This run uses the IHP SG13G2 PDK with a modified .lib file. The gates' delay, capacitance and power values were changed, so the results differ from those of the original IHP SG13G2. The other PDK files (.lef, .gds, wire RC) are unchanged.

===== src/rtl/soc_uart_host_if.sv =====
// Peripheral bus seen by soc_uart_host: one access per cycle, registered read data.
`timescale 1ns/1ps
interface soc_uart_host_if;
  logic        sel;
  logic        we;
  logic [1:0]  addr;
  logic [31:0] wdata;
  logic [31:0] rdata;
  logic        rvalid;

  modport master (output sel, we, addr, wdata, input rdata, rvalid);
  modport slave  (input sel, we, addr, wdata, output rdata, rvalid);
endinterface


===== src/rtl/soc_uart_host.sv =====
// Host-side controller for soc_uart: RX/TX byte FIFOs behind a 4-register bus slave,
// draining the core's rx_full/ack handshake and feeding its start_tx/tx_empty handshake.
`timescale 1ns/1ps
module soc_uart_host #(
  parameter int DEPTH = 8
) (
  input  logic              clk,
  input  logic              res_n,
  soc_uart_host_if.slave    bus,
  output logic              irq,
  input  logic              uart_rx_full,
  input  logic [7:0]        uart_rx_data,
  input  logic              uart_rx_overrun,
  input  logic              uart_rx_break,
  output logic              uart_ack,
  input  logic              uart_tx_empty,
  output logic [7:0]        uart_tx_data,
  output logic              uart_start_tx
);
  localparam int AW = $clog2(DEPTH);
  localparam int CW = AW + 1;
  localparam logic [1:0] A_DATA = 2'd0, A_STATUS = 2'd1, A_CLEAR = 2'd2, A_CTRL = 2'd3;

  typedef enum logic {IDLE, REQ} tx_state_e;

  function automatic logic [7:0] sat8(input logic [CW-1:0] c);
    if (int'(c) > 255) return 8'hFF;
    return 8'(c);
  endfunction

  // bus decode
  logic wr, rd, data_wr, data_rd, clr_wr, ctrl_wr;
  assign wr      = bus.sel & bus.we;
  assign rd      = bus.sel & ~bus.we;
  assign data_wr = wr & (bus.addr == A_DATA);
  assign data_rd = rd & (bus.addr == A_DATA);
  assign clr_wr  = wr & (bus.addr == A_CLEAR);
  assign ctrl_wr = wr & (bus.addr == A_CTRL);

  logic unused_wdata;
  assign unused_wdata = ^bus.wdata[31:10];

  // RX FIFO
  logic [7:0]    rx_mem [DEPTH];
  logic [AW-1:0] rx_wp, rx_rp;
  logic [CW-1:0] rx_cnt;
  logic          rx_empty, rx_full, rx_pop, rx_push, rx_flush, rx_take, rx_evt;

  assign rx_empty = (rx_cnt == '0);
  assign rx_full  = (rx_cnt == CW'(DEPTH));
  assign rx_pop   = data_rd & ~rx_empty;
  assign rx_flush = clr_wr & bus.wdata[8];
  // ack is high for one cycle per event, masking the core's still-high rx_full
  assign rx_evt   = ~uart_ack & (uart_rx_full | uart_rx_break);
  assign rx_take  = ~uart_ack & uart_rx_full & ~uart_rx_break;
  assign rx_push  = rx_take & (~rx_full | rx_pop) & ~rx_flush;

  always_ff @(posedge clk or negedge res_n) begin
    if (!res_n) begin
      rx_wp  <= '0;
      rx_rp  <= '0;
      rx_cnt <= '0;
    end else if (rx_flush) begin
      rx_wp  <= '0;
      rx_rp  <= '0;
      rx_cnt <= '0;
    end else begin
      if (rx_push) rx_wp <= rx_wp + 1'b1;
      if (rx_pop)  rx_rp <= rx_rp + 1'b1;
      rx_cnt <= rx_cnt + CW'(rx_push) - CW'(rx_pop);
    end
  end

  always_ff @(posedge clk) begin
    if (rx_push) rx_mem[rx_wp] <= uart_rx_data;
  end

  // TX FIFO
  logic [7:0]    tx_mem [DEPTH];
  logic [AW-1:0] tx_wp, tx_rp;
  logic [CW-1:0] tx_cnt;
  logic          tx_empty, tx_full, tx_pop, tx_push, tx_flush;
  tx_state_e     state, state_d;

  assign tx_empty = (tx_cnt == '0);
  assign tx_full  = (tx_cnt == CW'(DEPTH));
  assign tx_pop   = (state == IDLE) & ~tx_empty & uart_tx_empty;
  assign tx_flush = clr_wr & bus.wdata[9];
  assign tx_push  = data_wr & (~tx_full | tx_pop) & ~tx_flush;

  always_ff @(posedge clk or negedge res_n) begin
    if (!res_n) begin
      tx_wp  <= '0;
      tx_rp  <= '0;
      tx_cnt <= '0;
    end else if (tx_flush) begin
      tx_wp  <= '0;
      tx_rp  <= '0;
      tx_cnt <= '0;
    end else begin
      if (tx_push) tx_wp <= tx_wp + 1'b1;
      if (tx_pop)  tx_rp <= tx_rp + 1'b1;
      tx_cnt <= tx_cnt + CW'(tx_push) - CW'(tx_pop);
    end
  end

  always_ff @(posedge clk) begin
    if (tx_push) tx_mem[tx_wp] <= bus.wdata[7:0];
  end

  // TX FSM: REQ is left only once the core drops tx_empty, which rides out its stop-bit phase
  logic       start_d;
  logic [7:0] txd_d;

  always_comb begin
    state_d = state;
    start_d = uart_start_tx;
    txd_d   = uart_tx_data;
    case (state)
      IDLE: if (tx_pop) begin
        state_d = REQ;
        start_d = 1'b1;
        txd_d   = tx_mem[tx_rp];
      end
      REQ: if (!uart_tx_empty) begin
        state_d = IDLE;
        start_d = 1'b0;
      end
      default: state_d = IDLE;
    endcase
  end

  always_ff @(posedge clk or negedge res_n) begin
    if (!res_n) begin
      state         <= IDLE;
      uart_start_tx <= 1'b0;
      uart_tx_data  <= 8'h00;
    end else begin
      state         <= state_d;
      uart_start_tx <= start_d;
      uart_tx_data  <= txd_d;
    end
  end

  // sticky flags: a same-cycle set beats a clear
  logic ovr, brk, drop, ovr_set, brk_set, drop_set;
  logic [2:0] ctrl;

  assign ovr_set  = ~uart_ack & uart_rx_full &
                    (uart_rx_overrun | (~uart_rx_break & rx_full & ~rx_pop));
  assign brk_set  = ~uart_ack & uart_rx_break;
  assign drop_set = data_wr & tx_full & ~tx_pop;

  always_ff @(posedge clk or negedge res_n) begin
    if (!res_n) begin
      ovr      <= 1'b0;
      brk      <= 1'b0;
      drop     <= 1'b0;
      ctrl     <= 3'b000;
      uart_ack <= 1'b0;
      irq      <= 1'b0;
    end else begin
      ovr      <= ovr_set  | (ovr  & ~(clr_wr & bus.wdata[4]));
      brk      <= brk_set  | (brk  & ~(clr_wr & bus.wdata[5]));
      drop     <= drop_set | (drop & ~(clr_wr & bus.wdata[6]));
      if (ctrl_wr) ctrl <= bus.wdata[2:0];
      uart_ack <= rx_evt;
      irq      <= (ctrl[0] & ~rx_empty) | (ctrl[1] & tx_empty) | (ctrl[2] & (ovr | brk | drop));
    end
  end

  // read path
  logic        tx_idle;
  logic [31:0] status, rdata_d, rdata_q;
  logic        rvalid_q;

  assign tx_idle = tx_empty & (state == IDLE) & uart_tx_empty;
  assign status  = {sat8(tx_cnt), sat8(rx_cnt), 8'h00,
                    tx_idle, drop, brk, ovr, tx_full, tx_empty, rx_full, ~rx_empty};

  always_comb begin
    rdata_d = 32'h0;
    case (bus.addr)
      A_DATA:   rdata_d = rx_empty ? 32'h0 : {23'b0, 1'b1, rx_mem[rx_rp]};
      A_STATUS: rdata_d = status;
      A_CLEAR:  rdata_d = 32'h0;
      A_CTRL:   rdata_d = {29'b0, ctrl};
      default:  rdata_d = 32'h0;
    endcase
  end

  always_ff @(posedge clk or negedge res_n) begin
    if (!res_n) begin
      rdata_q  <= 32'h0;
      rvalid_q <= 1'b0;
    end else begin
      rvalid_q <= rd;
      if (rd) rdata_q <= rdata_d;
    end
  end

  assign bus.rdata  = rdata_q;
  assign bus.rvalid = rvalid_q;
endmodule


===== src/flat_wrapper.sv =====
// flat-port wrapper written by rule: the top's interface ports become plain ports
module soc_uart_host_flat 
#(
  parameter int DEPTH = 8
)
  (clk, res_n, irq, uart_rx_full, uart_rx_data, uart_rx_overrun, uart_rx_break, uart_ack, uart_tx_empty, uart_tx_data, uart_start_tx, bus_sel, bus_we, bus_addr, bus_wdata, bus_rdata, bus_rvalid);
  soc_uart_host_if bus_i ();
  input  logic clk;
  input  logic res_n;
  output logic irq;
  input  logic uart_rx_full;
  input  logic [7:0] uart_rx_data;
  input  logic uart_rx_overrun;
  input  logic uart_rx_break;
  output logic uart_ack;
  input  logic uart_tx_empty;
  output logic [7:0] uart_tx_data;
  output logic uart_start_tx;
  input wire logic [$bits(bus_i.sel)-1:0] bus_sel;
  input wire logic [$bits(bus_i.we)-1:0] bus_we;
  input wire logic [$bits(bus_i.addr)-1:0] bus_addr;
  input wire logic [$bits(bus_i.wdata)-1:0] bus_wdata;
  output wire logic [$bits(bus_i.rdata)-1:0] bus_rdata;
  output wire logic [$bits(bus_i.rvalid)-1:0] bus_rvalid;
  assign bus_i.sel = bus_sel;
  assign bus_i.we = bus_we;
  assign bus_i.addr = bus_addr;
  assign bus_i.wdata = bus_wdata;
  assign bus_rdata = bus_i.rdata;
  assign bus_rvalid = bus_i.rvalid;
  soc_uart_host #(.DEPTH(DEPTH)) u_core (.clk(clk), .res_n(res_n), .bus(bus_i), .irq(irq), .uart_rx_full(uart_rx_full), .uart_rx_data(uart_rx_data), .uart_rx_overrun(uart_rx_overrun), .uart_rx_break(uart_rx_break), .uart_ack(uart_ack), .uart_tx_empty(uart_tx_empty), .uart_tx_data(uart_tx_data), .uart_start_tx(uart_start_tx));
endmodule

===== config.mk =====
export PLATFORM = ihp-sg13g2
export DESIGN_NAME = soc_uart_host_flat
export DESIGN_NICKNAME = d
export VERILOG_FILES = /design/src/rtl/soc_uart_host_if.sv /design/src/rtl/soc_uart_host.sv /design/src/flat_wrapper.sv
export SDC_FILE = /design/constraint.sdc
export NUM_CORES = 1
export LEC_CHECK = 0
export BUFFER_PORTS_ARGS = -buffer_cell sg13g2_buf_2
export CORE_MARGIN = 30
export CORE_UTILIZATION = 53
export CTS_CLUSTER_SIZE = 5
export DETAILED_ROUTE_END_ITERATION = 8
export GPL_TIMING_DRIVEN = 0
export LIB_FILES = /design/modified/sg13g2_stdcell_typ_1p20V_25C.lib
export PLACE_DENSITY = 0.78
export SYNTH_ARGS = -nofsm -noshare
export SYNTH_HDL_FRONTEND = slang
export SYNTH_SLANG_ARGS = --single-unit

===== constraint.sdc =====
create_clock -name clk -period 1.6 [get_ports clk]
set_input_delay 0.24 -clock clk [delete_from_list [all_inputs] [get_ports clk]]
set_output_delay 0.24 -clock clk [all_outputs]
set_load 0.01 [all_outputs]

===== ihp-sg13g2_excerpts/config.mk =====
# Some lines of ihp-sg13g2/config.mk
# A value set with ?= is a default, which the design's own settings replace.
export DONT_USE_CELLS += \
sg13g2_lgcp_1 \
sg13g2_sighold \
sg13g2_slgcp_1 \
sg13g2_dfrbp_2
export CORE_MARGIN ?= 17.5
export PLACE_DENSITY ?= 0.65
export MIN_ROUTING_LAYER    ?= Metal2
export MAX_ROUTING_LAYER    ?= Metal5

===== ihp-sg13g2_excerpts/tech.lef =====
# Some lines of ihp-sg13g2/lef/sg13g2_tech.lef
LAYER Metal2
  TYPE ROUTING ;
  DIRECTION VERTICAL ;
  PITCH 0.48 ;
  WIDTH 0.20 ;
END Metal2
LAYER Metal3
  TYPE ROUTING ;
  DIRECTION HORIZONTAL ;
  PITCH 0.42 ;
  WIDTH 0.20 ;
END Metal3
LAYER Metal4
  TYPE ROUTING ;
  DIRECTION VERTICAL ;
  PITCH 0.48 ;
  WIDTH 0.20 ;
END Metal4
LAYER Metal5
  TYPE ROUTING ;
  DIRECTION HORIZONTAL ;
  PITCH 0.42 ;
  WIDTH 0.20 ;
END Metal5
# Some lines of ihp-sg13g2/lef/sg13g2_stdcell.lef
SITE CoreSite
  CLASS CORE ;
  SIZE 0.48 BY 3.78 ;
END CoreSite

===== ihp-sg13g2_excerpts/setRC.tcl =====
# Some lines of ihp-sg13g2/setRC.tcl
# Resistance in kohm and capacitance in pF, per um of wire. Final timing uses extracted values instead.
set_layer_rc -layer Metal2 -resistance 2.53519E-03 -capacitance 1.69121E-04
set_layer_rc -layer Metal3 -resistance 1.54329E-03 -capacitance 1.82832E-04
set_layer_rc -layer Metal4 -resistance 6.31424E-04 -capacitance 1.66454E-04
set_layer_rc -layer Metal5 -resistance 6.84051E-04 -capacitance 8.57431E-05
set_wire_rc -signal -resistance 2.07259E-03 -capacitance 1.73072E-04
set_wire_rc -clock -resistance 2.48603E-03 -capacitance 1.44812E-04

===== ihp-sg13g2_excerpts/modified/cells.lib =====
/* modified .lib: these are not the original PDK's values */
/* Excerpt of the modified library that the flow read. Cells: for some kinds of gate, the type with
   the most instances after synthesis (run 1). Some cells of the worst setup path after synthesis
   (run 1) are included. Some of that path's arcs have their delay table, with only the index points
   near the path's slews and loads. Of an arc's conditions, only those that set its delay on the
   path are kept. The other tables are samples, cut to their first index points. Everything else is
   left out. */
/* /design/modified/sg13g2_stdcell_typ_1p20V_25C.lib (modified) */
library (sg13g2_stdcell_typ_1p20V_25C) {
  delay_model : table_lookup;
  capacitive_load_unit (1,pf);
  leakage_power_unit : "1pW";
  time_unit : "1ns";
  voltage_unit : "1V";
  input_threshold_pct_fall : 50;
  input_threshold_pct_rise : 50;
  nom_voltage : 1.2;
  output_threshold_pct_fall : 50;
  output_threshold_pct_rise : 50;
  slew_lower_threshold_pct_fall : 20;
  slew_lower_threshold_pct_rise : 20;
  slew_upper_threshold_pct_fall : 80;
  slew_upper_threshold_pct_rise : 80;
  power_lut_template (POWER_7x7ds1) {
    variable_1 : input_transition_time;
    variable_2 : total_output_net_capacitance;
  }
  lu_table_template (TIMING_DELAY_7x7ds1) {
    variable_1 : input_net_transition;
    variable_2 : total_output_net_capacitance;
  }
  power_lut_template (passive_POWER_7x1ds1) {
    variable_1 : input_transition_time;
  }
  cell (sg13g2_a21oi_1) {
    area : 9.072;
    cell_leakage_power : 80.1339;
    pin (Y) {
      direction : "output";
      function : "!((A1*A2)+B1)";
    }
    pin (A1) {
      direction : "input";
      capacitance : 0.00325503;
    }
    pin (A2) {
      direction : "input";
      capacitance : 0.00329345;
    }
    pin (B1) {
      direction : "input";
      capacitance : 0.00310855;
    }
  }
  cell (sg13g2_a221oi_1) {
    area : 14.5152;
    pin (Y) {
      direction : "output";
      function : "!((A1*A2)+(B1*B2)+C1)";
      timing () {
        related_pin : "B2";
        timing_sense : negative_unate;
        timing_type : combinational;
        when : "(A1 * !A2 * B1 * !C1)";
        cell_rise (TIMING_DELAY_7x7ds1) {
          index_1 ("0.0186, 0.0966");
          index_2 ("0.001, 0.0234, 0.039");
          values ( \
            "0.0944557, 0.270072, 0.390855", \
            "0.119915, 0.297079, 0.418155" \
          );
        }
      }
    }
    pin (A1) {
      direction : "input";
      capacitance : 0.00320387;
    }
    pin (A2) {
      direction : "input";
      capacitance : 0.00324267;
    }
    pin (B1) {
      direction : "input";
      capacitance : 0.00315849;
    }
    pin (B2) {
      direction : "input";
      capacitance : 0.00326224;
    }
    pin (C1) {
      direction : "input";
      capacitance : 0.00308437;
    }
  }
  cell (sg13g2_and2_1) {
    area : 9.072;
    cell_leakage_power : 88.0704;
    pin (X) {
      direction : "output";
      function : "(A*B)";
    }
    pin (A) {
      direction : "input";
      capacitance : 0.00251713;
    }
    pin (B) {
      direction : "input";
      capacitance : 0.00251076;
    }
  }
  cell (sg13g2_and4_1) {
    area : 14.5152;
    pin (X) {
      direction : "output";
      function : "(A*B*C*D)";
      timing () {
        related_pin : "D";
        timing_sense : positive_unate;
        timing_type : combinational;
        cell_rise (TIMING_DELAY_7x7ds1) {
          index_1 ("0.0186, 0.0966");
          index_2 ("0.001, 0.0234, 0.039");
          values ( \
            "0.209503, 0.333772, 0.402063", \
            "0.251428, 0.376272, 0.444372" \
          );
        }
      }
    }
    pin (A) {
      direction : "input";
      capacitance : 0.00234607;
    }
    pin (B) {
      direction : "input";
      capacitance : 0.00247083;
    }
    pin (C) {
      direction : "input";
      capacitance : 0.00246628;
    }
    pin (D) {
      direction : "input";
      capacitance : 0.00247416;
    }
  }
  cell (sg13g2_buf_1) {
    area : 7.2576;
    cell_leakage_power : 88.2536;
    pin (X) {
      direction : "output";
      function : "A";
      internal_power () {
        related_pin : "A";
        rise_power (POWER_7x7ds1) {
          index_1 ("0.0186, 0.0966, 0.174");
          index_2 ("0.001, 0.0234, 0.039");
          values ( \
            "0.00834305, 0.00894165, 0.00892628", \
            "0.00794685, 0.0084375, 0.00854963", \
            "0.00800232, 0.00836225, 0.00837484" \
          );
        }
      }
    }
    pin (A) {
      direction : "input";
      capacitance : 0.00162964;
    }
  }
  cell (sg13g2_buf_8) {
    area : 23.5872;
    pin (X) {
      direction : "output";
      function : "A";
      timing () {
        related_pin : "A";
        timing_sense : positive_unate;
        timing_type : combinational;
        cell_rise (TIMING_DELAY_7x7ds1) {
          index_1 ("0.0186, 0.0966, 0.174, 0.3294");
          index_2 ("0.001, 0.1872");
          values ( \
            "0.0748663, 0.172473", \
            "0.125529, 0.224711", \
            "0.15849, 0.260303", \
            "0.206151, 0.313945" \
          );
        }
      }
    }
    pin (A) {
      direction : "input";
      capacitance : 0.00616736;
    }
  }
  cell (sg13g2_dfrbpq_1) {
    area : 48.9888;
    cell_leakage_power : 199.101;
    pin (Q) {
      direction : "output";
      function : "IQ";
      timing () {
        related_pin : "CLK";
        timing_sense : non_unate;
        timing_type : rising_edge;
        cell_rise (TIMING_DELAY_7x7ds1) {
          index_1 ("0.0186, 0.0966");
          index_2 ("0.001, 0.0234");
          values ( \
            "0.221963, 0.31461", \
            "0.275314, 0.368777" \
          );
        }
      }
    }
    pin (CLK) {
      direction : "input";
      capacitance : 0.00268659;
      internal_power () {
        rise_power (passive_POWER_7x1ds1) {
          index_1 ("0.0186, 0.0966, 0.174");
          values ( \
            "0.0178958, 0.01727, 0.0173128" \
          );
        }
      }
    }
    pin (D) {
      direction : "input";
      capacitance : 0.00137703;
    }
    pin (RESET_B) {
      direction : "input";
      capacitance : 0.00493406;
    }
    ff (IQ,IQN) {
      clear : "RESET_B'";
      clocked_on : "CLK";
      next_state : "D";
    }
  }
  cell (sg13g2_inv_1) {
    area : 5.4432;
    cell_leakage_power : 40.322;
    pin (Y) {
      direction : "output";
      function : "!(A)";
      timing () {
        related_pin : "A";
        timing_sense : negative_unate;
        timing_type : combinational;
        cell_rise (TIMING_DELAY_7x7ds1) {
          index_1 ("0.0186, 0.0966");
          index_2 ("0.001, 0.0234, 0.039");
          values ( \
            "0.020976, 0.0865948, 0.1307", \
            "0.0406301, 0.129927, 0.175789" \
          );
        }
      }
    }
    pin (A) {
      direction : "input";
      capacitance : 0.00283878;
    }
  }
  cell (sg13g2_mux2_1) {
    area : 18.144;
    cell_leakage_power : 142.877;
    pin (X) {
      direction : "output";
      function : "(!S*A0)+(S*A1)";
      timing () {
        related_pin : "S";
        timing_sense : negative_unate;
        timing_type : combinational;
        when : "(A0 * !A1)";
        cell_fall (TIMING_DELAY_7x7ds1) {
          index_1 ("0.0186, 0.0966");
          index_2 ("0.001, 0.0234");
          values ( \
            "0.139993, 0.206731", \
            "0.173712, 0.240377" \
          );
        }
      }
      internal_power () {
        related_pin : "S";
        rise_power (POWER_7x7ds1) {
          index_1 ("0.0186, 0.0966");
          index_2 ("0.001, 0.0234");
          values ( \
            "0.0133429, 0.0139023", \
            "0.0132086, 0.0137397" \
          );
        }
      }
    }
    pin (A0) {
      direction : "input";
      capacitance : 0.00283616;
    }
    pin (A1) {
      direction : "input";
      capacitance : 0.0029423;
    }
    pin (S) {
      direction : "input";
      capacitance : 0.00515132;
    }
  }
  cell (sg13g2_nand2_1) {
    area : 7.2576;
    cell_leakage_power : 69.8712;
    pin (Y) {
      direction : "output";
      function : "!(A*B)";
      timing () {
        related_pin : "A";
        timing_sense : negative_unate;
        timing_type : combinational;
        cell_rise (TIMING_DELAY_7x7ds1) {
          index_1 ("0.0186, 0.0966");
          index_2 ("0.001, 0.0234, 0.039");
          values ( \
            "0.0249898, 0.0955463, 0.143106", \
            "0.0480762, 0.142464, 0.19172" \
          );
        }
      }
    }
    pin (A) {
      direction : "input";
      capacitance : 0.00274163;
    }
    pin (B) {
      direction : "input";
      capacitance : 0.00282921;
    }
  }
  cell (sg13g2_nor2_1) {
    area : 7.2576;
    cell_leakage_power : 33.9986;
    pin (Y) {
      direction : "output";
      function : "!(A+B)";
    }
    pin (A) {
      direction : "input";
      capacitance : 0.00212848;
    }
    pin (B) {
      direction : "input";
      capacitance : 0.00204334;
    }
  }
  cell (sg13g2_nor3_2) {
    area : 16.3296;
    pin (Y) {
      direction : "output";
      function : "!(A+B+C)";
      timing () {
        related_pin : "A";
        timing_sense : negative_unate;
        timing_type : combinational;
        cell_fall (TIMING_DELAY_7x7ds1) {
          index_1 ("0.0186, 0.0966");
          index_2 ("0.001, 0.0468, 0.078");
          values ( \
            "0.0223316, 0.0689136, 0.0987156", \
            "0.0481215, 0.109031, 0.140659" \
          );
        }
      }
    }
    pin (A) {
      direction : "input";
      capacitance : 0.00403178;
    }
    pin (B) {
      direction : "input";
      capacitance : 0.00402626;
    }
    pin (C) {
      direction : "input";
      capacitance : 0.00390029;
    }
  }
  cell (sg13g2_o21ai_1) {
    area : 9.072;
    cell_leakage_power : 105.111;
    pin (Y) {
      direction : "output";
      function : "!((A1+A2)*B1)";
      timing () {
        related_pin : "A1";
        timing_sense : negative_unate;
        timing_type : combinational;
        cell_rise (TIMING_DELAY_7x7ds1) {
          index_1 ("0.0186, 0.0966, 0.174");
          index_2 ("0.001, 0.0234, 0.039");
          values ( \
            "0.0969202, 0.324259, 0.479927", \
            "0.138255, 0.371246, 0.527324", \
            "0.165132, 0.411459, 0.568109" \
          );
        }
      }
    }
    pin (A1) {
      direction : "input";
      capacitance : 0.00296696;
    }
    pin (A2) {
      direction : "input";
      capacitance : 0.00293973;
    }
    pin (B1) {
      direction : "input";
      capacitance : 0.00282447;
    }
  }
  cell (sg13g2_or2_1) {
    area : 9.072;
    cell_leakage_power : 89.6181;
    pin (X) {
      direction : "output";
      function : "(A+B)";
      timing () {
        related_pin : "A";
        timing_sense : positive_unate;
        timing_type : combinational;
        cell_rise (TIMING_DELAY_7x7ds1) {
          index_1 ("0.0186, 0.0966");
          index_2 ("0.001, 0.0234");
          values ( \
            "0.077786, 0.168831", \
            "0.129072, 0.220839" \
          );
        }
      }
    }
    pin (A) {
      direction : "input";
      capacitance : 0.00222187;
    }
    pin (B) {
      direction : "input";
      capacitance : 0.00206741;
    }
  }
  cell (sg13g2_tiehi) {
    area : 7.2576;
    cell_leakage_power : 22.6458;
    pin (L_HI) {
      direction : "output";
      function : "1";
    }
  }
  cell (sg13g2_xnor2_1) {
    area : 14.5152;
    cell_leakage_power : 116.86;
    pin (Y) {
      direction : "output";
      function : "!(A^B)";
      timing () {
        related_pin : "A";
        timing_sense : non_unate;
        timing_type : combinational;
        cell_rise (TIMING_DELAY_7x7ds1) {
          index_1 ("0.0186, 0.0966");
          index_2 ("0.001, 0.0234");
          values ( \
            "0.0641874, 0.21997", \
            "0.0966866, 0.257928" \
          );
        }
      }
    }
    pin (A) {
      direction : "input";
      capacitance : 0.00489096;
    }
    pin (B) {
      direction : "input";
      capacitance : 0.00442683;
    }
  }
}

(results with the modified .lib)
# --- Yosys cells after proc, flatten, opt, wreduce, memory -nomap -nowiden ---
# Memories as Yosys holds them, arrays and structs flattened. A register that Yosys moved wholly into a read port is not among the register bits.
# Index checks and enable logic that the tools add are counted.
totals:
  register_bits: 63
  word_cells: 126
  mem_bits_rw: 128
  out_inout_bits: 44
  n_memories: 2
op_classes:
  n_addsub: 8
  reduce_logical: 10
  bitwise_logic: 61
  mux: 22
  eq_ne: 7
mem_list:
  columns: ["name", "depth", "word_bits", "rd", "rd_clocked_by_memory_dff", "write_ports", "line", "rtl"]
  rows:
  - ["u_core.rx_mem", 8, 8, 1, 0, 1, "soc_uart_host.sv:44", "logic [7:0] rx_mem [DEPTH];"]
  - ["u_core.tx_mem", 8, 8, 1, 1, 1, "soc_uart_host.sv:79", "logic [7:0] tx_mem [DEPTH];"]
ops:
  columns: ["cell", "n"]
  rows:
  - ["32-bit case mux with 4 select lines", 1]
  - ["1-bit bitwise AND", 35]
  - ["3-bit 2-to-1 mux", 8]
  - ["1-bit NOT", 15]
  - ["3-bit by 1-bit adder with 3-bit output, second input constant", 4]
  - ["1-bit OR", 11]
  - ["9-bit 2-to-1 mux", 1]
  - ["4-bit by 1-bit adder with 4-bit output", 2]
  - ["4-bit == test, second input constant", 2]
  - ["4-bit logical NOT", 2]
  - ["1-bit 2-to-1 mux", 8]
  - ["4-bit 2-to-1 mux", 2]
  - ["2-bit nonzero test", 4]
  - ["4-bit by 1-bit subtractor with 4-bit output", 2]
  - ["2-bit == test, second input constant", 2]
  - ["1-bit case mux with 2 select lines", 2]
  - ["2-bit AND reduction", 2]
  - ["2-bit by 1-bit == test with 1-bit output, second input constant", 1]
  - ["2-bit logical NOT", 1]
  - ["2-bit by 1-bit != test with 1-bit output, second input constant", 1]
  - ["2-bit != test, second input constant", 1]
  - ["1-bit logical NOT", 1]

# --- Logic depth before layout (Yosys ltp) ---
# Gate-level depths: netlist (run 1).
logic_depth:
  word_depth: 10
  depth_mapped: 9
  depth_no_buf: 6

# --- Worst setup path after synthesis (run 1) ---
# Ideal clock, no wire load.
synth_timing:
  path_kind: "reg2reg"
  startpoint: "reg u_core.rx_cnt[0]"
  endpoint: "mem u_core.rx_mem[1][0]"
  t_required_ns: 1.426
  period_less_slack_ns: 1.596
  path_stages_with_launch: 10
  arrival_ns: 1.422
  path_buffers: 4
  setup_slack_ns: 0.004
  cell_sequence: "dfrbpq_1 > buf_8 > nor3_2 > and2_1 > buf_4 > a221oi_1 > buf_8 > and4_1 > buf_8 > mux2_1"
synth_between:
  elab_chain_cells: 8
synth_rtl:
  columns: ["element", "line", "rtl"]
  rows:
  - ["from (decl)", "soc_uart_host.sv:46", "logic [CW-1:0] rx_cnt;"]
  - ["from (signal assigned)", "soc_uart_host.sv:70", "rx_cnt <= rx_cnt + CW'(rx_push) - CW'(rx_pop);"]
  - ["4-bit logical NOT", "soc_uart_host.sv:49", "assign rx_empty = (rx_cnt == '0);"]
  - ["1-bit NOT", "soc_uart_host.sv:51", "assign rx_pop = data_rd & ~rx_empty;"]
  - ["1-bit bitwise AND", "soc_uart_host.sv:51", null]
  - ["1-bit OR (*)", "soc_uart_host.sv:56", "assign rx_push = rx_take & (~rx_full | rx_pop) & ~rx_flush;"]
  - ["1-bit bitwise AND (*) (2 in a row)", "soc_uart_host.sv:56", null]
  - ["1-bit 2-to-1 mux (*)", "soc_uart_host.sv:75", "if (rx_push) rx_mem[rx_wp] <= uart_rx_data;"]
  - ["1-bit 2-to-1 mux (implied by the code) (*)", "soc_uart_host.sv:75", null]
  - ["to (decl)", "soc_uart_host.sv:44", null]
# Mark *: on every way between the ends. The rest lies on a longest branch, timed or not.

# --- Worst setup path after layout (run 1) ---
layout_timing:
  startpoint: "reg u_core.rx_cnt[3]"
  endpoint: "mem u_core.rx_mem[3][6]"
# Same word-level chain as after synthesis.

# --- Cells and area after synthesis (run 1), for the excerpt's cell types ---
synth_cell_usage:
  columns: ["cell_type", "n", "total_area_um2"]
  rows:
  - ["dfrbpq_1", 184, 9013.9]
  - ["mux2_1", 137, 2485.7]
  - ["buf_1", 50, 362.9]
  - ["nor2_1", 33, 239.5]
  - ["a21oi_1", 30, 272.2]
  - ["o21ai_1", 24, 217.7]
  - ["inv_1", 22, 119.8]
  - ["nand2_1", 15, 108.9]
  - ["buf_8", 7, 165.1]
  - ["xnor2_1", 6, 87.1]
  - ["and2_1", 6, 54.4]
  - ["or2_1", 6, 54.4]
  - ["a221oi_1", 3, 43.5]
  - ["and4_1", 3, 43.5]
  - ["nor3_2", 2, 32.7]
  - ["tiehi", 1, 7.3]
  - ["types not in the excerpt (20)", 162, 2564.8]
  - ["all cells", 691, 15873.5]

# --- Worst setup path after synthesis (run 1), arc by arc ---
# Ideal clock, no wire load.
synth_launch:
  path_kind: "reg2reg"
  launch_clock_arrival_ns: 0.0000
synth_arcs:
  columns: ["cell_type", "pins", "edge_in_out", "input_transition_ns", "fanout", "load_cap_pF", "arc_delay_ns", "out_arrival_ns"]
  rows:
  - ["dfrbpq_1", "CLK -> Q", "rise -> rise", 0.0000, 1, 0.0063, 0.2310, 0.2310]
  - ["buf_8", "A -> X", "rise -> rise", 0.0531, 8, 0.0218, 0.1082, 0.3392]
  - ["nor3_2", "A -> Y", "rise -> fall", 0.0348, 4, 0.0113, 0.0388, 0.3781]
  - ["and2_1", "B -> X", "fall -> fall", 0.0305, 1, 0.0026, 0.1063, 0.4844]
  - ["buf_4", "A -> X", "fall -> fall", 0.0306, 5, 0.0149, 0.1044, 0.5888]
  - ["a221oi_1", "B2 -> Y", "fall -> rise", 0.0361, 1, 0.0063, 0.1416, 0.7303]
  - ["buf_8", "A -> X", "rise -> rise", 0.1300, 8, 0.0228, 0.1515, 0.8818]
  - ["and4_1", "D -> X", "rise -> rise", 0.0403, 1, 0.0063, 0.2504, 1.1323]
  - ["buf_8", "A -> X", "rise -> rise", 0.0790, 8, 0.0416, 0.1356, 1.2679]
  - ["mux2_1", "S -> X", "rise -> fall", 0.0488, 1, 0.0014, 0.1542, 1.4221]
synth_path_end:
  arrival_ns: 1.4221
  t_required_ns: 1.4261
  setup_slack_ns: 0.0040

(results with the modified .lib)
==> flow_summary.yaml, run 1 <==
global_route:
  antenna_violations_before_repair: 0
  grt_max_degree: 17
  via_count_of_the_first_global_routing_pass: 6319
  grt_util_all_layers: 0.07275
  grt_first_pass_wirelength_microns: 45420
  grt_overflow: 0
placement:
  rd_place_congestion: 0.4981
  post-place-ws_ns: -0.6802
  detailed_place_hpwl_microns: 21110
  io_buffers: 38
cts:
  clock-sinks: 184
  cts_buffer_count: 49
  cts_max_level: 5
  clock_tree.buffer_depth: 3
  clkLatencyLatePin_ns: 0.47
  root_buf_cell: "sg13g2_buf_8"
  cts_tree: "done"
  cts.clk_slew.worst_paths_ns: 0.04
cells_and_area:
  layout.cells.most_common_list: "sg13g2_dfrbpq_1, sg13g2_mux2_1, sg13g2_tiehi"
  seqCellArea_sq_um: 9025
  n_fill_cell: 1293
  final_net_count: 1025
  n_antenna_cell: 0
  synthToLayoutAreaGrowth_pct: 22.78
  multi_input_comb_area_sq_um: 5926
  mostFrequentLayoutCell: "sg13g2_dfrbpq_1"
  fraction_of_layout_instances_using_a_drive_strength_above_1: 0.1600
setup_path:
  path_max_fanout: 8
  r2r_setup_slack_ns: 0.01
  critical_path.reg2reg.startpoint: "u_core.rx_cnt[3]"
  criticalPathCategory: "reg2reg"
  r2r.worst_path.cells: 7
  critical_path_arrival_ns: 1.88
  reg2reg_to: "u_core.rx_mem[3][6]"
  cell_by_cell_listing_of_the_critical_path: "and2_2 -> a221oi_1 -> buf_8 -> nand4_1 -> buf_4 -> buf_16 -> mux2_1"
  timing.critical_path.slowest_cell_delay_ns: 0.29
  worst_setup_path_end_kind: "flip-flop"
  critPathRequiredTime_ns: 1.89
  setup.worst_path.start: "u_core.rx_cnt[3]"
  critPathSlowestCell: "sg13g2_dfrbpq_2"
  critPathLaunchType: "flip-flop"
sta:
  finalHoldViolations: 0
  drv_fanout: 1
  min_period_over_period: 0.9936
  fin_skew_ns: 0.008703
  clock.fmax_mhz: 629.0
  timing_worst_slew_pin_value_ns: 0.3506
  finalSetupViolations: 0
  finalCriticalPeriod_ns: 1.590
  total_count_of_max_transition_violations_in_the_final_report: 0
  final_critical_path_setup_slack_ns: 0.01023
  rsz0062_at_grt: "true"
  fin_tns_setup_ns: 0
  slew-limit-headroom: 0.8602
synthesis:
  library_cell_occupying_the_most_area_in_the_post_synthesis_netlist: "sg13g2_dfrbpq_1"
  synth_top_area_share: 0.5679
  postSynthRegisterBits: 184
  post_synth_instance_area_sq_um: 15870
  postSynthAreaPerCell_sq_um: 22.97
  synth_flop_cell: "sg13g2_dfrbpq_1"
  synth-seq-area-share: 0.5679
  ys_types: 36
  post_synth_inst_count: 691
  ranking_of_synthesized_cells_by_area: "sg13g2_dfrbpq_1, sg13g2_mux2_1, sg13g2_mux4_1, sg13g2_buf_1, sg13g2_a21oi_1"
  yosys_warnings: 1
hold_path:
  min_to: "u_core.ovr"
  worst_hold_path_type: "in2reg"
  worst_hold_startpoint: "uart_rx_overrun"
  hold_path_cell_cnt: 3
power_and_ir_drop:
  total_leakage_power_nw: 351.8
  peakVddDrop_mv: 10.14
  power_per_cell_area_nw_per_um2: 1254
run:
  cap_viol_max_count: 0
floorplan:
  start_util: 0.5401
  total_die_area_sq_um: 54320
  row_count: 45
  io_count: 94
  dieHeight_microns: 233.1
  core_sq_um: 29390
  floorplan.tapcells: 0
  dieWidth_microns: 233.1
route:
  firstDrtPassIters: 4
  ant_nets: 0
  routed-via-count: 5911
  via_count_normalized_by_instance_count: 6.025
  totalWireLength_microns: 29510
  initialDrtViolationCount: 349
  route.detailed.wl_per_inst_microns: 30.08
  remaining_drcs: 0
outcome:
  status: "finished with violations"
  failed_checks: "fanout limit"
Yosys cell counts (2+ instances only):
master / number
sg13g2_a21o_1: 4
sg13g2_a21oi_1: 30
sg13g2_a221oi_1: 3
sg13g2_a22oi_1: 19
sg13g2_and2_1: 6
sg13g2_and4_1: 3
sg13g2_buf_1: 50
sg13g2_buf_2: 21
sg13g2_buf_4: 10
sg13g2_buf_8: 7
sg13g2_dfrbpq_1: 184
sg13g2_inv_1: 22
sg13g2_mux2_1: 137
sg13g2_mux4_1: 32
sg13g2_nand2_1: 15
sg13g2_nand2b_1: 8
sg13g2_nand3_1: 14
sg13g2_nand4_1: 9
sg13g2_nor2_1: 33
sg13g2_nor2b_1: 20
sg13g2_nor3_1: 8
sg13g2_nor3_2: 2
sg13g2_nor4_1: 5
sg13g2_o21ai_1: 24
sg13g2_or2_1: 6
sg13g2_xnor2_1: 6
sg13g2_xor2_1: 4
where the power goes:
group | switching, mW | total [mW] | internal [mW]
logic | 1.58 | 4.80 | 3.22
clock network | 1.30 | 5.65 | 4.35
registers | 0.499 | 14.0 | 13.5
total | 3.37 | 24.4 | 21.1
through the flow:
stage	instance area [sq um]	instances	utilization	power, mW	hold slack (ns)
global route	19490	981	0.6631	25.09	0.005320
detailed placement	17520	908	0.5960	18.70	0.3613
finish	19490	981	0.6631	24.45	0.03330
floorplan	16900	832	-	17.59	0.3556
CTS	19350	972	0.6581	24.43	0.01904
global placement	17240	870	0.5866	18.46	0.3594
sequential cells by signal, summed over array words and instances (netlist names), 4 cells and up:
signal	cells
u_core.rx_cnt	4
u_core.tx_cnt	4
u_core.bus.rdata	17
u_core.rx_mem	64
u_core.tx_mem	64
u_core.uart_tx_data	8
timing repair:
action / in CTS / in global routing
pin swaps: 6 / 5
gates cloned: 0 / 0
hold buffers: 3 / 0
endpoints found under the hold margin: 3 / 0
resized for setup: 39 / 24
setup buffers: 7 / 13
endpoints found under the setup margin: 132 / 148
critical path, delay by kind of cell, from the launching register on:
kind,cells,cell delay (ns)
AND/OR/NAND/NOR,2,0.34
AO/OA/AOI/OAI,1,0.17
flip-flops,1,0.29
multiplexers,1,0.14
buffers and inverters,3,0.47
cell families (layout without fill, tap and decap cells):
kind of cell,Yosys count,after routing,synth area share
compound gates,80,80,0.04979
xor+xnor,10,10,0.009144
buf+inv,111,260,0.06241
flops,184,184,0.5679
mux,169,169,0.2334
other cells,2,143,0.0009144
simple gates,135,135,0.07647
final cells by class:
type,instances,share of cell area
Clock buffer,49,0.07717
Sequential cell,184,0.4630
Tie cell,143,0.05325
Multi-Input combinational cell,394,0.3040
Buffer,81,0.04375
Inverter,23,0.006516
Clock inverter,8,0.002234
Timing Repair Buffer,99,0.04999
worst max path at each step:
stage                                      to  slack (ns)  depth (start not counted)
final                     u_core.rx_mem[3][6]        0.01                          7
after global routing      u_core.rx_mem[3][1]       -0.11                          8
after CTS                 u_core.rx_mem[1][1]       -0.02                          8
after detailed placement  u_core.bus.rdata[5]       -0.68                          7
after global placement    u_core.rx_mem[4][7]       -0.17                          9
after floorplan           u_core.rx_mem[1][0]       0.004                          9
layer usage:
layer | wire [microns] | track usage | vias to the layer above
Metal5 | 0 | 0 | -
Metal2 | 16470 | 0.1919 | 2724
Metal4 | 966 | 0.001441 | 0
Metal1 | - | - | 3037
Metal3 | 12080 | 0.1070 | 150
No activity file was read; power rests on OpenSTA's default activity.
==> run 2: changes to the inputs <==
Settings changed: ABC_AREA from default to 1.
(results with the modified .lib)
==> run 2 against run 1 <==
  * The run still ends with fanout limit unresolved
  * Highest routed layer is now Metal5
  * Sequential share of layout area down 5.5 points
  * Global-route usage grew 1.2 points
  * Setup slack improved by 0.0084 ns
  * Largest cell class unchanged
  * Via count rose by 40%
==> flow_summary.yaml, run 2 <==
outcome:
  status: "finished with violations"
  failed_checks: "fanout limit"
synthesis:
  postSynthRegisterBits: 184
  post_synth_instance_area_sq_um: 16960
  synth_top_area_share: 0.5313
  synth-seq-area-share: 0.5313
  synth_flop_cell: "sg13g2_dfrbpq_1"
  most_common_cell_in_the_netlist: "sg13g2_nor2_1"
  yosys_warnings: 1
  postSynthAreaPerCell_sq_um: 15.91
  synth_common_cells: "sg13g2_nor2_1, sg13g2_dfrbpq_1, sg13g2_a21oi_1"
  ys_types: 30
  ranking_of_synthesized_cells_by_area: "sg13g2_dfrbpq_1, sg13g2_nor2_1, sg13g2_a21oi_1, sg13g2_inv_1, sg13g2_nor3_1"
  post_synth_inst_count: 1066
  library_cell_occupying_the_most_area_in_the_post_synthesis_netlist: "sg13g2_dfrbpq_1"
setup_path:
  cell_by_cell_listing_of_the_critical_path: "buf_1 -> inv_1 -> nor3_2 -> nor2b_2 -> nor2b_2 -> inv_4 -> nor2_2 -> nand2_2 -> buf_8 -> buf_1 -> buf_1 -> buf_1 -> inv_1 -> nor3_1"
  timing.critical_path.slowest_cell_delay_ns: 0.28
  reg2reg_to: "u_core.rx_wp[1]"
  critical_path.most_common_cell: "sg13g2_buf_1"
  worst_setup_path_end_kind: "flip-flop"
  critical_path_arrival_ns: 1.87
  r2r.worst_path.cells: 14
  critPathRequiredTime_ns: 1.89
  critPathLaunchType: "flip-flop"
  path_max_fanout: 4
  r2r_setup_slack_ns: 0.02
  critical_path.reg2reg.startpoint: "u_core.rx_cnt[3]"
  criticalPathCategory: "reg2reg"
  critPathSlowestCell: "sg13g2_dfrbpq_2"
cells_and_area:
  postLayoutCellArea_sq_um: 22090
  mostFrequentLayoutCell: "sg13g2_nor2_1"
  fraction_of_layout_instances_using_a_drive_strength_above_1: 0.1997
  n_antenna_cell: 0
  n_fill_cell: 1389
  synthToLayoutAreaGrowth_pct: 30.22
  layout.cells.most_common_list: "sg13g2_nor2_1, sg13g2_dfrbpq_1, sg13g2_inv_1"
  final_net_count: 1486
sta:
  hold_ws_ns: 0.02158
  rsz0062_at_grt: "true"
  clock.fmax_mhz: 632.4
  finalSetupViolations: 0
  drv_fanout: 1
  finalCriticalPeriod_ns: 1.581
  slew-limit-headroom: 0.8370
  timing_worst_slew_pin_value_ns: 0.4088
  fin_skew_ns: 0.009915
  finalHoldViolations: 0
  total_count_of_max_transition_violations_in_the_final_report: 0
  min_period_over_period: 0.9883
placement:
  rd_place_congestion: 0.5256
  standard_cell_area_after_detailed_placement_sq_um: 18780
  detailed_place_hpwl_microns: 26530
  io_buffers: 46
route:
  ant_nets: 0
  route.detailed.wl_per_inst_microns: 26.33
  remaining_drcs: 0
  via_count_normalized_by_instance_count: 5.753
  firstDrtPassIters: 5
  routed-via-count: 8296
  totalWireLength_microns: 37960
  initialDrtViolationCount: 475
floorplan:
  row_count: 47
  core_sq_um: 31720
  dieWidth_microns: 238.9
  start_util: 0.5348
  dieHeight_microns: 238.9
  floorplan.tapcells: 0
  io_count: 94
  total_die_area_sq_um: 57080
cts:
  clkLatencyLatePin_ns: 0.47
  cts_buffer_count: 49
  cts.clk_slew.worst_paths_ns: 0.04
  cts_tree: "done"
  root_buf_cell: "sg13g2_buf_8"
  clock-sinks: 184
  clock_tree.buffer_depth: 3
  cts_max_level: 5
hold_path:
  worst_hold_path_type: "in2reg"
  min_to: "u_core.tx_mem[0][5]"
  worst_hold_startpoint: "bus_wdata[5]"
  hold_path_cell_cnt: 3
global_route:
  antenna_violations_before_repair: 0
  via_count_of_the_first_global_routing_pass: 8224
  grt_overflow: 0
  grt_util_all_layers: 0.08524
  grt_max_degree: 17
  grt_first_pass_wirelength_microns: 56710
power_and_ir_drop:
  power_per_cell_area_nw_per_um2: 1135
  peakVddDrop_mv: 11.49
  total_leakage_power_nw: 374.5
run:
  cap_viol_max_count: 0
run 2: cell count changes after synthesis, sizes merged, moves of 13 or more:
cell,before,now
a21oi,30,143
a22oi,19,5
o21ai,24,11
inv,23,134
nor3,10,70
nor2,34,270
mux4,32,0
nor4,5,28
nor2b,20,47
mux2,137,8
a21o,4,35
run 2: how the worst max path moves through the flow:
stage	from	depth (start not counted)	slack, ns	to
6_report	u_core.rx_cnt[3]	14	0.02	u_core.rx_wp[1]
4_1_cts	u_core.rx_cnt[2]	16	-0.08	u_core.rx_mem[4][5]
5_1_grt	u_core.rx_cnt[3]	12	-0.08	u_core.rx_mem[4][6]
2_1_floorplan	bus_addr[1]	14	0.23	u_core.rx_mem[4][5]
3_3_place_gp	bus_we	15	-0.08	u_core.rx_mem[4][5]
3_5_place_dp	bus_we	17	-0.57	u_core.rx_mem[4][5]
run 2: report_power, final:
group	internal [mW]	switching, mW
clock network	4.35	1.31
registers	13.7	0.522
logic	2.88	2.27
run 2: cell families (layout without fill, tap and decap cells):
logic type / after synthesis / in the layout / synth area share
compound gates: 199 / 199 / 0.1205
xor+xnor: 3 / 3 / 0.002567
buf+inv: 220 / 455 / 0.1178
flops: 184 / 184 / 0.5313
mux: 8 / 8 / 0.008556
other cells: 2 / 143 / 0.0008556
simple gates: 450 / 450 / 0.2184
run 2: layout make-up:
| cell class | instances | area, sq um | area share |
|---|---|---|---|
| flip-flops and latches | 184 | 9023 | 0.4084 |
| multi-input cells | 660 | 6234 | 0.2822 |
| repair buffers | 187 | 2212 | 0.1001 |
| clock buffers | 49 | 1504 | 0.06808 |
| plain buffers | 77 | 1279 | 0.05790 |
| tie cells | 143 | 1038 | 0.04698 |
| inverters | 134 | 758.4 | 0.03433 |
| clock inverters | 8 | 43.55 | 0.001971 |
run 2: per-stage QoR:
stage	setup WS [ns]	total power, mW	cells	setup TNS (ns)	utilization
3_5_place_dp	-0.5714	18.57	1305	-38.48	0.5921
6_report	0.01866	25.07	1442	0	0.6964
5_1_grt	-0.08445	25.80	1442	-1.215	0.6964
4_1_cts	-0.07664	24.65	1422	-0.9534	0.6778
2_1_floorplan	0.2260	17.23	1207	0	-
3_3_place_gp	-0.07581	18.23	1253	-3.368	0.5802
run 2: layer usage:
metal / GRT usage / vias to the layer above / wire length [microns]
Metal1: - / 4166 / -
Metal2: 0.2140 / 3829 / 19600
Metal3: 0.1337 / 296 / 16510
Metal4: 0.002036 / 5 / 1813
Metal5: 0 / - / 31
run 2: timing repair:
action,4_1_cts,5_1_grt
gates resized for setup,107,82
endpoints found under the setup margin,123,142
setup buffers,52,38
pin swaps,26,19
hold buffers,9,0
hold endpoints to repair,8,0
run 2: worst max-delay path, delay by kind of cell, from the launching register on:
kind                   cells  cell delay [ns]
flip-flops                 1             0.28
AND/OR/NAND/NOR            6             0.48
buffers and inverters      8             0.64
==> run 3: changes to the inputs <==
Settings changed: CORE_UTILIZATION 53 to 54, CTS_BUF_LIST from default to sg13g2_buf_4 sg13g2_buf_8, PLACE_DENSITY 0.78 to 0.79.
(results with the modified .lib)
==> run 3 against run 2 <==
  * The flow still finishes with violations (fanout limit)
  * First-iteration DRC count increased by 3.8%
  * Highest routed layer is now Metal4
  * Utilization decreased by 0.97 points
  * Largest power group unchanged
  * Critical path type unchanged
  * Setup slack improved by 0.035 ns
==> flow_summary.yaml, run 3 (synthesized netlist as in run 2, its figures left out) <==
outcome:
  status: "finished with violations"
  failed_checks: "fanout limit"
sta:
  finalSetupViolations: 0
  clock.fmax_mhz: 646.9
  finalHoldViolations: 0
  final_critical_path_setup_slack_ns: 0.05414
  drv_fanout: 1
  timing_worst_slew_pin_value_ns: 0.3479
  finalCriticalPeriod_ns: 1.546
  slew-limit-headroom: 0.8612
  rsz0062_at_grt: "true"
  hold_ws_ns: 0.05339
  fin_skew_ns: 0.01069
  total_count_of_max_transition_violations_in_the_final_report: 0
  min_period_over_period: 0.9662
setup_path:
  path_max_fanout: 8
  timing.critical_path.slowest_cell_delay_ns: 0.26
  critical_path_arrival_ns: 1.76
  critPathLaunchType: "flip-flop"
  critical_path.most_common_cell: "sg13g2_nor2_2"
  critPathSlowestCell: "sg13g2_dfrbpq_1"
  critPathRequiredTime_ns: 1.82
  criticalPathCategory: "reg2reg"
  cell_by_cell_listing_of_the_critical_path: "buf_8 -> nor2_2 -> nand3_1 -> nor2_2 -> nor2_2 -> inv_1 -> nor2_2 -> nand2_1 -> nor2_1 -> buf_8 -> buf_8 -> buf_4 -> nor2_1 -> a21oi_1"
  worst_setup_path_end_kind: "flip-flop"
global_route:
  via_count_of_the_first_global_routing_pass: 8106
  grt_overflow: 0
  antenna_violations_before_repair: 0
  grt_first_pass_wirelength_microns: 54290
  grt_util_all_layers: 0.08421
  grt_max_degree: 17
cells_and_area:
  postLayoutCellArea_sq_um: 21090
  fraction_of_layout_instances_using_a_drive_strength_above_1: 0.1895
  n_fill_cell: 1417
  synthToLayoutAreaGrowth_pct: 24.32
  multi_input_comb_area_sq_um: 6134
  final_net_count: 1453
  post_layout_nonfiller_instances: 1409
  layout.cells.most_common_list: "sg13g2_nor2_1, sg13g2_dfrbpq_1, sg13g2_inv_1"
  mostFrequentLayoutCell: "sg13g2_nor2_1"
  seqCellArea_sq_um: 9025
  n_antenna_cell: 0
power_and_ir_drop:
  total_switching_power_mw: 3.926
  pwr-share-clk: 0.191
  power.share.switching: 0.1659
  intPower_mw: 19.73
  total_leakage_power_nw: 351.7
  peakVddDrop_mv: 17.29
  power_per_cell_area_nw_per_um2: 1122
  p_comb_frac: 0.206
  power_frac_seq: 0.603
  totalPowerFinal_mw: 23.66
route:
  firstDrtPassIters: 4
  initialDrtViolationCount: 493
  via_count_normalized_by_instance_count: 5.654
  route.detailed.wl_per_inst_microns: 25.52
  routed-via-count: 7967
  remaining_drcs: 0
  totalWireLength_microns: 35950
  ant_nets: 0
placement:
  post-place-ws_ns: -0.7086
  numPlacedInstances: 1306
  io_buffers: 46
  rd_place_congestion: 0.5498
  detailed_place_hpwl_microns: 26540
  standard_cell_area_after_detailed_placement_sq_um: 18790
cts:
  clkLatencyLatePin_ns: 0.40
  cts_tree: "done"
  root_buf_cell: "sg13g2_buf_8"
  cts.clk_slew.worst_paths_ns: 0.04
  holdBufCountCts: 0
  clock-sinks: 184
  cts_max_level: 5
  cts_buffer_count: 49
  clock_tree.buffer_depth: 3
floorplan:
  dieWidth_microns: 237.2
  start_util: 0.5523
  row_count: 46
  floorplan.tapcells: 0
  dieHeight_microns: 237.2
  total_die_area_sq_um: 56290
  io_count: 94
  core_sq_um: 30710
hold_path:
  worst_hold_path_type: "in2reg"
run:
  cap_viol_max_count: 0
run 3: changes by cell type in the layout (fill, tap and decap cells not counted), sizes merged:
cell         before  now
dlygate4sd3       9    0
buf             304  280
run 3: cell type report:
cell class                 instances  share of cell area
multi-input combinational        660              0.2909
inverter                         134             0.03587
timing repair buffer             150             0.07811
sequential                       184              0.4279
buffer                            81             0.06117
clock buffer                      49             0.05480
tie                              143             0.04921
clock inverter                     8            0.002065
run 3: metal layers:
metal	wire length [microns]	vias up	GRT usage	share of wire
Metal4	1237	0	0.0001570	0.034
Metal5	0	-	0	0
Metal2	18270	3667	0.2035	0.51
Metal3	16450	205	0.1397	0.46
Metal1	-	4095	-	-
run 3: metrics by stage:
stage | util | TNS [ns]
floorplan | - | 0
global placement | 0.5992 | -3.114
detailed placement | 0.6118 | -44.28
finish | 0.6867 | 0
CTS | 0.6756 | -0.7142
global route | 0.6867 | -0.06051
run 3: critical path: cells and delay by family (launching register included):
kind	cells	cell delay [ns]
buffers and inverters	5	0.54
and+or+nand+nor	8	0.50
DFF	1	0.26
AOI/OAI and AO/OA	1	0.07
run 3: power groups by stage:
stage | sequential (mW) | combinational [mW] | clock [mW]
2_1_floorplan | 14.2 | 3.04 | 0
3_3_place_gp | 14.3 | 3.97 | 0
3_5_place_dp | 14.3 | 4.26 | 0
4_1_cts | 14.2 | 4.60 | 4.52
5_1_grt | 14.4 | 5.32 | 4.70
6_report | 14.3 | 4.88 | 4.52
run 3: worst paths after layout:
check                      slack, ns                endpoint                start  depth (start not counted)
min in group asynchronous       0.44  u_core.uart_tx_data[6]                res_n                          2
min reg2reg                     0.37     u_core.rx_mem[3][0]  u_core.rx_mem[3][0]                          2
min                             0.05     u_core.tx_mem[4][0]         bus_wdata[0]                          3
max reg2reg                     0.05     u_core.tx_mem[6][6]     u_core.tx_cnt[1]                         14
max in group asynchronous       0.07    u_core.bus.rdata[25]                res_n                          5
max                             0.05     u_core.tx_mem[6][6]     u_core.tx_cnt[1]                         14
run 3: what timing repair did:
| item | in CTS | in global routing |
|---|---|---|
| setup buffers | 31 | 25 |
| endpoints found under the setup margin | 117 | 132 |
| pin swaps | 17 | 5 |
| gates resized for setup | 92 | 50 |
